File: src/rtl/if_id_reg_pkg.sv
`default_nettype none
// ============================================================================
//  Module      : if_id_reg_pkg
//  Description : Shared pipeline definitions. Holds the reset fetch address,
//                the bubble instruction and the IF/ID state encoding. The PC
//                block uses the same package.
//  Revision    : 1.0  initial release
// ============================================================================
package if_id_reg_pkg;

    // First fetch address after reset
    localparam logic [31:0] C_RESET_PC  = 32'h0040_0000;

    // Bubble instruction: sll $0,$0,0
    localparam logic [31:0] C_NOP_INSTR = 32'h0000_0000;

    // IF/ID control states
    typedef enum logic [1:0] {
        RUN    = 2'd0,
        HOLD   = 2'd1,
        SQUASH = 2'd2
    } state_e;

endpackage : if_id_reg_pkg
`default_nettype wire

File: src/rtl/if_id_reg.sv
`default_nettype none
// ============================================================================
//  Module      : if_id_reg
//  Description : IF/ID pipeline register for a synchronous-read instruction
//                memory. A fetch tag pairs each returned word with the address
//                issued one cycle earlier. Stall freezes ID, flush kills both
//                the in-flight fetch and the ID contents.
//  Revision    : 1.0  initial release
// ============================================================================
module if_id_reg
    import if_id_reg_pkg::*;
#(
    parameter logic [31:0] RESET_PC  = C_RESET_PC,
    parameter logic [31:0] NOP_INSTR = C_NOP_INSTR
) (
    input  logic        clk,
    input  logic        reset,        // asynchronous, active-low
    input  logic [31:0] if_pc,
    input  logic [31:0] imem_rdata,
    input  logic        stall,
    input  logic        flush,
    output logic [31:0] imem_addr,
    output logic        imem_en,
    output logic [31:0] id_pc,
    output logic [31:0] id_pc_plus4,
    output logic [31:0] id_instr,
    output logic        id_valid
);

    state_e      r_state;
    logic [31:0] r_fetch_pc;
    logic        r_fetch_live;
    logic [31:0] r_id_pc;
    logic [31:0] r_id_instr;
    logic        r_id_valid;

    state_e      w_state_next;
    logic [31:0] w_fetch_pc_next;
    logic        w_fetch_live_next;
    logic [31:0] w_id_pc_next;
    logic [31:0] w_id_instr_next;
    logic        w_id_valid_next;

    // Memory is addressed straight from the PC; a stall keeps the last word
    assign imem_addr = if_pc;
    assign imem_en   = ~stall;

    // Next-state and next-register logic; everything holds by default
    always_comb begin
        w_state_next      = r_state;
        w_fetch_pc_next   = r_fetch_pc;
        w_fetch_live_next = r_fetch_live;
        w_id_pc_next      = r_id_pc;
        w_id_instr_next   = r_id_instr;
        w_id_valid_next   = r_id_valid;

        if (flush) begin
            // Flush beats stall: bubble ID and mark the word in flight dead
            w_id_instr_next   = NOP_INSTR;
            w_id_valid_next   = 1'b0;
            w_fetch_live_next = 1'b0;
            if (!stall) begin
                w_fetch_pc_next = if_pc;
            end
            w_state_next      = SQUASH;
        end else if (stall) begin
            // Freeze everything; a pending squash is remembered until release
            w_state_next = (r_state == SQUASH) ? SQUASH : HOLD;
        end else begin
            case (r_state)
                SQUASH: begin
                    // Word returning now belongs to the killed fetch
                    w_id_instr_next   = NOP_INSTR;
                    w_id_valid_next   = 1'b0;
                    w_fetch_pc_next   = if_pc;
                    w_fetch_live_next = 1'b1;
                    w_state_next      = RUN;
                end
                default: begin
                    // RUN, or HOLD released on this edge: advance one slot
                    w_id_pc_next      = r_fetch_pc;
                    w_id_instr_next   = r_fetch_live ? imem_rdata : NOP_INSTR;
                    w_id_valid_next   = r_fetch_live;
                    w_fetch_pc_next   = if_pc;
                    w_fetch_live_next = 1'b1;
                    w_state_next      = RUN;
                end
            endcase
        end
    end

    // State, fetch tag and ID registers; reset discards any in-flight fetch
    always_ff @(posedge clk or negedge reset) begin
        if (!reset) begin
            r_state      <= SQUASH;
            r_fetch_pc   <= RESET_PC;
            r_fetch_live <= 1'b0;
            r_id_pc      <= RESET_PC;
            r_id_instr   <= NOP_INSTR;
            r_id_valid   <= 1'b0;
        end else begin
            r_state      <= w_state_next;
            r_fetch_pc   <= w_fetch_pc_next;
            r_fetch_live <= w_fetch_live_next;
            r_id_pc      <= w_id_pc_next;
            r_id_instr   <= w_id_instr_next;
            r_id_valid   <= w_id_valid_next;
        end
    end

    assign id_pc       = r_id_pc;
    assign id_pc_plus4 = r_id_pc + 32'd4;
    assign id_instr    = r_id_instr;
    assign id_valid    = r_id_valid;

endmodule : if_id_reg
`default_nettype wire

File: config.mk
export PLATFORM = asap7
export DESIGN_NAME = if_id_reg
export DESIGN_NICKNAME = d
export VERILOG_FILES = /design/src/rtl/if_id_reg_pkg.sv /design/src/rtl/if_id_reg.sv
export SDC_FILE = /design/constraint.sdc
export NUM_CORES = 1
export LEC_CHECK = 0
export ABC_AREA = 1
export BUFFER_PORTS_ARGS = -buffer_cell BUFx2_ASAP7_75t_R
export CAP_MARGIN = 20
export CORE_UTILIZATION = 45
export CORNER = BC
export DETAILED_ROUTE_END_ITERATION = 6
export HOLD_SLACK_MARGIN = 3.0
export PLACE_DENSITY = 0.75
export SLEW_MARGIN = 10
export SYNTH_ARGS = -nofsm -noshare
export SYNTH_HDL_FRONTEND = slang
export SYNTH_SLANG_ARGS = --single-unit
File: constraint.sdc
# times in ps, capacitances in fF
create_clock -name clk -period 220 [get_ports clk]
set_input_delay 66 -clock clk [delete_from_list [all_inputs] [get_ports clk]]
set_output_delay 66 -clock clk [all_outputs]
set_load 0.5 [all_outputs]
==> results of run 1 <==
==> worst max-delay path by stage <==
stage | from | to
detailed placement | id_pc[5] | id_pc_plus4[18]
CTS | id_pc[2] | id_pc_plus4[15]
global route | id_pc[15] | id_pc_plus4[31]
global placement | id_pc[3] | id_pc_plus4[18]
finish | id_pc[3] | id_pc_plus4[14]
floorplan | id_pc[2] | id_pc_plus4[31]
==> routing by layer <==
layer / GRT usage, % / part of all wire (%)
M2: 19.3 / 36
M3: 17.6 / 47
M4: 3.97 / 12
M5: 3.30 / 4.8
M6: 0 / 0
M7: 0 / 0
==> cells in the mapped netlist <==
master,count,area share [%]
NOR2x1,106,12
DFFASRHQNx1,100,49
INVx1,67,3.8
BUFx2,42,4.0
AO21x1,37,4.2
AO22x1,32,5.4
AO21x2,28,3.7
NAND2x1,26,2.9
XOR2x2,25,5.2
NOR2x2,10,1.9
BUFx3,8,0.91
AND2x2,7,0.79
NAND2x2,6,1.1
NAND3x1,6,1.2
AOI21x1,5,0.76
AND2x4,4,0.76
BUFx12f,4,1.4
INVx2,4,0.30
AND3x1,1,0.11
INVx4,1,0.11
OAI21x1,1,0.15
TIEHIx1,1,0.057
==> power by group <==
group / internal (mW) / leakage (nW) / switching (mW)
Clock: 0.163 / 1.34 / 0.233
Sequential: 0.584 / 10.9 / 0.0696
Combinational: 0.349 / 36.3 / 0.256
==> logic make-up (layout without fill, tap and decap cells) <==
group | after synthesis | in the layout | share of synthesized area [%]
buffers and inverters | 126 | 345 | 10.5
xor gates and xnor gates | 25 | 25 | 5.20
AOI/OAI and AO/OA | 103 | 103 | 14.3
DFF | 100 | 100 | 49.1
other | 1 | 100 | 0.0567
and+or+nand+nor | 166 | 166 | 20.9
==> cell type report <==
| cell class | instances | area (µm²) |
|---|---|---|
| clock buffer | 11 | 1.33 |
| clock inverter | 5 | 0.394 |
| fill | 883 | 66.8 |
| inverter | 72 | 3.30 |
| multi-input combinational | 294 | 31.4 |
| sequential | 100 | 37.9 |
| tap | 96 | 2.80 |
| tie | 100 | 4.37 |
| timing repair buffer | 257 | 20.3 |
==> timing repair <==
item | 4_1_cts | 5_1_grt
endpoints found under the setup margin | 29 | 32
pin swaps | 28 | 14
gates resized for setup | 27 | 12
setup buffers | 7 | 5
==> flip-flops by register name, indices dropped and copies added, names as in the netlist <==
register      cells
id_pc            32
r_fetch_pc       32
id_valid          1
id_instr         32
r_state           2
r_fetch_live      1
==> flow_summary.json, run 1 <==
{
  "outcome": "complete, but fails checks",
  "violations": "setup timing",
  "crit_arrival_ps": 218,
  "finalWirelength_um": 1650,
  "p_per_area_mw_per_mm2": 16200,
  "boundaryPins": 198,
  "final_hold_viol_count": 0,
  "grt-ovfl-total": 0,
  "setup_slack_ps": -64.1,
  "slowest_stage": "DFFASRHQNx1",
  "cp_common_cell": "NOR2x2",
  "via_per_inst": 5.90,
  "timing.final.crit_share_pct": 129,
  "final_nets": 902,
  "maxSlewHeadroom_pct": 67.0,
  "grt_pass1_vias": 5630,
  "hpwl_um": 1360,
  "vdd_drop_max_mv": 4.45,
  "critPathCaptureType": "output port",
  "grt_pass1_wl_um": 2660,
  "cp_num_cells": 6,
  "grt_setup_unrepaired": "true",
  "crit_buf_inv": 1,
  "finalPower_mw": 1.65,
  "clock_skew_ps": 3.44,
  "synth-seq-cells": 100,
  "final-max-slew-violation-count": 0,
  "max_cap_violations": 0,
  "final_common_cell": "BUFx2",
  "synth_area_um2": 77.1,
  "ys.warnings.count": 1,
  "cp_max_fo": 6,
  "drc": 0,
  "die_h_um": 15.1,
  "yosysUniqueCellTypes": 22,
  "critPathKind": "reg -> out",
  "clk_pin_slew_ps": 22,
  "wl_m3_um": 780,
  "route.m4.wl_um": 204,
  "dp.cells": 908,
  "r2r_slack_ps": 52,
  "cp_top_family": "simple AND/OR/NAND/NOR gates",
  "area_growth_pct": 32.0,
  "die_w_um": 15.1,
  "rr_endpoint": "id_pc[29]",
  "fp.dieArea_um2": 228,
  "gp_congestion": 0.586,
  "fin_crit_ps": 284,
  "yosysSeqAreaShare_pct": 49.1,
  "drive_gt1_share_pct": 43.3,
  "critPathLaunchType": "flip-flop",
  "whs_ps": 21.3,
  "hp-class": "in -> async",
  "cts_made_buffers": 9,
  "synth_cells": 521,
  "clock_latency_ps": 49,
  "cp.required_ps": 154,
  "num_rows": 48,
  "final_cell_area_um2": 102,
  "drt-wirelength-per-cell_um": 1.77,
  "drt_first_iter_violations": 125,
  "stdcell_count": 935,
  "r2r_start": "r_state[1]",
  "p_leak_nw": 48.6,
  "fmaxAchievable_mhz": 3520,
  "ctsLongestPathBuffers": 2,
  "setup_viol": 29,
  "htreeDepth": 3,
  "cts_tree": "built",
  "postCtsHoldBufs": 0,
  "antenna_cells": 0,
  "path_cells": "NOR2x2 -> NAND2x2 -> NOR2x2 -> AND2x4 -> XOR2x2 -> BUFx3",
  "io_buffers": 197,
  "max_stage_delay_ps": 51,
  "pre_cts_ws_ps": -12.2,
  "grt_usage_pct": 8.98,
  "final_antenna_net_count": 0,
  "first_pass_iters": 4,
  "tns_ps": -1554,
  "cts.root.buffer_cell": "BUFx4",
  "grt_max_degree": 41,
  "core_um2": 169,
  "drt-m2-wl_um": 589,
  "final_core_util_pct": 60.4,
  "worst_pin_slew_ps": 106,
  "synth_area_per_cell_um2": 0.148,
  "vias": 5514,
  "layout_common_cells": "BUFx2, NOR2x1, DFFASRHQNx1, TIEHIx1, BUFx3",
  "clkSinkCount": 100,
  "initial_core_util_pct": 45.7,
  "reg2reg_depth": 5,
  "dpl_cell_area_um2": 98.3
}
Power figures use the tool's default switching activity.
==> inputs of run 2 (changes only) <==
--- a/config.mk
+++ b/config.mk
@@ -8,11 +8,12 @@
 export ABC_AREA = 1
 export BUFFER_PORTS_ARGS = -buffer_cell BUFx2_ASAP7_75t_R
 export CAP_MARGIN = 20
-export CORE_UTILIZATION = 45
+export CORE_UTILIZATION = 47
 export CORNER = BC
 export DETAILED_ROUTE_END_ITERATION = 6
 export HOLD_SLACK_MARGIN = 3.0
-export PLACE_DENSITY = 0.75
+export PLACE_DENSITY = 0.78
+export SETUP_SLACK_MARGIN = 40.0
 export SLEW_MARGIN = 10
 export SYNTH_ARGS = -nofsm -noshare
 export SYNTH_HDL_FRONTEND = slang
==> run 2 against run 1 <==
The flow still finishes with violations (setup timing). Sequential power rose by 0.6%. Routed wire length grew 1.2%. Die area decreased by 3.7%. Flip-flop and latch count unchanged. Clock skew fell by 0.68 ps. Critical endpoint is now id_pc_plus4[23]. Largest cell class unchanged.
==> flow_summary.json, run 2 (synthesized netlist as in run 1, its figures left out) <==
{
  "final_nets": 923,
  "setup_slack_ps": -62.3,
  "vias": 5606,
  "grtUsagem4_pct": 4.08,
  "critPathKind": "reg -> out",
  "violations": "setup timing",
  "cp_max_fo": 3,
  "r2r_slack_ps": 55,
  "via_per_inst": 5.88,
  "htreeDepth": 3,
  "clkSinkCount": 100,
  "grt_pass1_vias": 5559,
  "stdcell_count": 953,
  "postCtsHoldBufs": 0,
  "antenna_cells": 0,
  "maxSlewHeadroom_pct": 76.4,
  "fp.dieArea_um2": 219,
  "drt-wirelength-per-cell_um": 1.76,
  "reg2reg_depth": 5,
  "final_common_cell": "BUFx3",
  "use_m2_pct": 20.3,
  "initial_core_util_pct": 47.7,
  "fmaxAchievable_mhz": 3540,
  "final_core_util_pct": 65.2,
  "critPathLaunchType": "flip-flop",
  "die_h_um": 14.8,
  "whs_ps": 17.1,
  "drt_first_iter_violations": 86,
  "timing.final.crit_share_pct": 128,
  "slowest_stage": "DFFASRHQNx1",
  "io_buffers": 197,
  "area_growth_pct": 36.6,
  "boundaryPins": 198,
  "grt-ovfl-total": 0,
  "grt_pass1_wl_um": 2630,
  "path_cells": "NOR2x1 -> NAND2x1 -> NOR2x1 -> BUFx3 -> NAND3x1 -> XOR2x2 -> BUFx3",
  "num_rows": 47,
  "max_stage_delay_ps": 53,
  "cts_tree": "built",
  "cts_made_buffers": 9,
  "p_leak_nw": 53.4,
  "fin_crit_ps": 282,
  "setup_viol": 31,
  "clock_skew_ps": 2.76,
  "rr_endpoint": "id_instr[30]",
  "drc": 0,
  "crit_arrival_ps": 216,
  "final-max-slew-violation-count": 0,
  "grt_usage_pct": 9.48,
  "dp.cells": 906,
  "outcome": "complete, but fails checks",
  "vdd_drop_max_mv": 4.66,
  "finalWirelength_um": 1670,
  "cts.root.buffer_cell": "BUFx4",
  "max_cap_violations": 0,
  "gp_congestion": 0.585,
  "first_pass_iters": 4,
  "critPathCaptureType": "output port",
  "final_antenna_net_count": 0,
  "p_per_area_mw_per_mm2": 16800,
  "clock_latency_ps": 49,
  "grt_max_degree": 41,
  "die_w_um": 14.8,
  "worst_pin_slew_ps": 75.4,
  "drive_gt1_share_pct": 47.4,
  "grt_setup_unrepaired": "true",
  "layout_common_cells": "BUFx3, BUFx2, NOR2x1, DFFASRHQNx1, TIEHIx1",
  "clk_pin_slew_ps": 21,
  "grt_use_m3_pct": 18.6,
  "final_hold_viol_count": 0,
  "hp-class": "in -> async",
  "ctsLongestPathBuffers": 2,
  "grt_busiest_layer": "M2",
  "hpwl_um": 1340,
  "cp.required_ps": 154,
  "r2r_start": "r_state[1]",
  "core_um2": 162
}
==> run 2: power by group <==
group          internal (mW)  switching (mW)  total (mW)
Sequential             0.585          0.0729       0.658
Clock                  0.205           0.220       0.425
Combinational          0.408           0.277       0.685
Total                   1.20           0.570        1.77
==> run 2: worst max path at each step <==
stage               depth (start not counted)              end  slack (ps)       from
floorplan                                   6  id_pc_plus4[20]           3   id_pc[2]
global placement                            7  id_pc_plus4[23]          -8  id_pc[11]
detailed placement                          7  id_pc_plus4[23]         -12  id_pc[11]
CTS                                         7  id_pc_plus4[27]         -65   id_pc[3]
global route                                6  id_pc_plus4[21]         -73  id_pc[10]
finish                                      7  id_pc_plus4[23]         -62  id_pc[10]
==> run 2: layer usage <==
metal | routed length [µm] | vias to the layer above
M1 | - | 2148
M2 | 555 | 2927
M3 | 786 | 431
M4 | 234 | 100
M5 | 96 | 0
M6 | 0 | 0
M7 | 0 | -
==> run 2: repair_timing <==
item	CTS	global route
setup buffers	10	22
setup endpoints to repair	97	97
pin swaps	17	11
resized for setup	108	22
==> run 2: cell type report <==
cell class	count	area, µm²
tie cells	100	4.37
well taps	94	2.74
clock inverters	2	0.175
fillers	793	56.3
inverters	72	3.78
multi-input cells	294	31.3
repair buffers	278	23.4
clock buffers	13	1.74
flip-flops and latches	100	37.9
==> run 2: stage by stage <==
step | power (mW) | worst slack, ps | instance area, µm² | TNS, ps
4_1_cts | 1.71 | -64.9 | 103 | -1611
2_1_floorplan | 0.981 | 2.56 | 81.6 | 0
3_5_place_dp | 1.23 | -11.6 | 98.4 | -177
5_1_grt | 1.83 | -72.8 | 105 | -1865
3_3_place_gp | 1.23 | -7.86 | 98.4 | -107
6_report | 1.77 | -62.3 | 105 | -1577
==> run 2: critical path, delay by kind of cell, from the launching register on <==
family / cells / cell delay (ps)
buf+inv: 2 / 29
flops: 1 / 53
simple gates: 4 / 57
xor+xnor: 1 / 27
==> inputs of run 3 (changes only) <==
--- a/config.mk
+++ b/config.mk
@@ -14,6 +14,7 @@
 export HOLD_SLACK_MARGIN = 3.0
 export PLACE_DENSITY = 0.78
 export SETUP_SLACK_MARGIN = 40.0
+export SKIP_CTS_REPAIR_TIMING = 1
 export SLEW_MARGIN = 10
 export SYNTH_ARGS = -nofsm -noshare
 export SYNTH_HDL_FRONTEND = slang
==> run 3 against run 2 <==
The flow still finishes with violations (setup timing). Worst hold slack got worse by 0.065 ps. Critical path depth unchanged. First-iteration DRC count increased by 73%. Power fell by 1.7%. Global-route usage is 0.19 points lower. Combinational power down 4.2%. Clock power about the same. Flip-flop and latch count unchanged. Setup slack worse by 0.38 ps. Fmax fell by 0.14%. Final area fell by 1.2%. Largest power group is now sequential cells. Highest routed layer unchanged.
==> flow_summary.json, run 3 (synthesized netlist as in run 1, its figures left out) <==
{
  "clock_latency_ps": 49,
  "critPathLaunchType": "flip-flop",
  "layout_common_cells": "BUFx3, BUFx2, NOR2x1, DFFASRHQNx1, TIEHIx1",
  "final_nets": 911,
  "via_per_inst": 5.88,
  "final_antenna_net_count": 0,
  "final-max-slew-violation-count": 0,
  "critPathKind": "reg -> out",
  "clkSinkCount": 100,
  "grt_busiest_layer": "M2",
  "gp_congestion": 0.585,
  "max_cap_violations": 0,
  "drt_first_iter_violations": 149,
  "whs_ps": 17.0,
  "final_common_cell": "BUFx3",
  "maxSlewHeadroom_pct": 76.2,
  "drc": 0,
  "vdd_drop_max_mv": 4.66,
  "setup_slack_ps": -62.7,
  "p_leak_nw": 52.0,
  "grt_pass1_vias": 5461,
  "htreeDepth": 3,
  "grtUsagem4_pct": 4.19,
  "clock_skew_ps": 3.06,
  "drive_gt1_share_pct": 45.6,
  "antenna_cells": 0,
  "fp.dieArea_um2": 219,
  "violations": "setup timing",
  "ctsLongestPathBuffers": 2,
  "grt-ovfl-total": 0,
  "boundaryPins": 198,
  "grt_usage_pct": 9.29,
  "finalWirelength_um": 1660,
  "die_h_um": 14.8,
  "cts_tree": "built",
  "drt-wirelength-per-cell_um": 1.76,
  "vias": 5533,
  "cts_made_buffers": 9,
  "cp.required_ps": 154,
  "grt_max_degree": 41,
  "clk_pin_slew_ps": 21,
  "grt_setup_unrepaired": "true",
  "critPathCaptureType": "output port",
  "hp-class": "in -> async",
  "setup_viol": 30,
  "cp_max_fo": 3,
  "timing.final.crit_share_pct": 128,
  "p_per_area_mw_per_mm2": 16700,
  "first_pass_iters": 3,
  "final_hold_viol_count": 0,
  "fin_crit_ps": 283,
  "outcome": "complete, but fails checks",
  "cts.root.buffer_cell": "BUFx4",
  "finalPower_mw": 1.74,
  "initial_core_util_pct": 47.7,
  "worst_pin_slew_ps": 76.1,
  "num_rows": 47,
  "fmaxAchievable_mhz": 3540,
  "core_um2": 162,
  "die_w_um": 14.8,
  "area_growth_pct": 35.0,
  "hpwl_um": 1340,
  "grt_use_m3_pct": 18.1,
  "crit_arrival_ps": 217,
  "use_m2_pct": 20.0,
  "grt_pass1_wl_um": 2580,
  "io_buffers": 197
}
run 3: changes by cell type in the layout (fill, tap and decap cells not counted), sizes merged:
cell,before,now
BUF,291,279
run 3: where the power goes:
group          switching [mW]  internal (mW)
sequential             0.0710          0.585
combinational           0.268          0.387
clock                   0.220          0.205
run 3: stage by stage:
step	cells	area, µm²	utilization, %	setup WS (ps)	TNS [ps]
final	941	104	64.4	-62.7	-1550
after global routing	941	104	64.4	-73.8	-1842
after CTS	921	100	62.0	-67.4	-1658
after detailed placement	906	98.4	60.8	-11.6	-177
after global placement	906	98.4	60.8	-7.86	-107
after floorplan	620	81.6	-	2.56	0
run 3: layout make-up:
class                      count  area, µm²
inverter                      72       3.62
timing repair buffer         266       22.3
fill                         796       57.6
tie                          100       4.37
tap                           94       2.74
clock buffer                  13       1.74
multi-input combinational    294       31.3
clock inverter                 2      0.175
sequential                   100       37.9
run 3: per-layer routing:
layer,wire [µm],vias up
M6,0,0
M2,558,2899
M3,786,408
M7,0,-
M5,88,0
M1,-,2124
M4,222,102
run 3: path summary, 6_finish.rpt:
path / cells after the start / start / slack, ps / to
min reg2reg: 1 / r_fetch_live / 44 / r_fetch_live
max: 7 / id_pc[14] / -63 / id_pc_plus4[23]
min in group clk: 2 / stall / 23 / r_fetch_live
min: 1 / reset / 17 / id_pc[20]
max in group asynchronous: 2 / reset / 148 / r_fetch_pc[3]
max reg2reg: 5 / r_state[1] / 54 / id_instr[30]
run 3: critical path: stages, from the launching register on:
cell         delay, ps
DFFASRHQNx1         51
NOR2x1              17
NAND2x1             17
NOR2x1              17
BUFx3               17
NAND3x1              9
XOR2x2              27
BUFx2               13
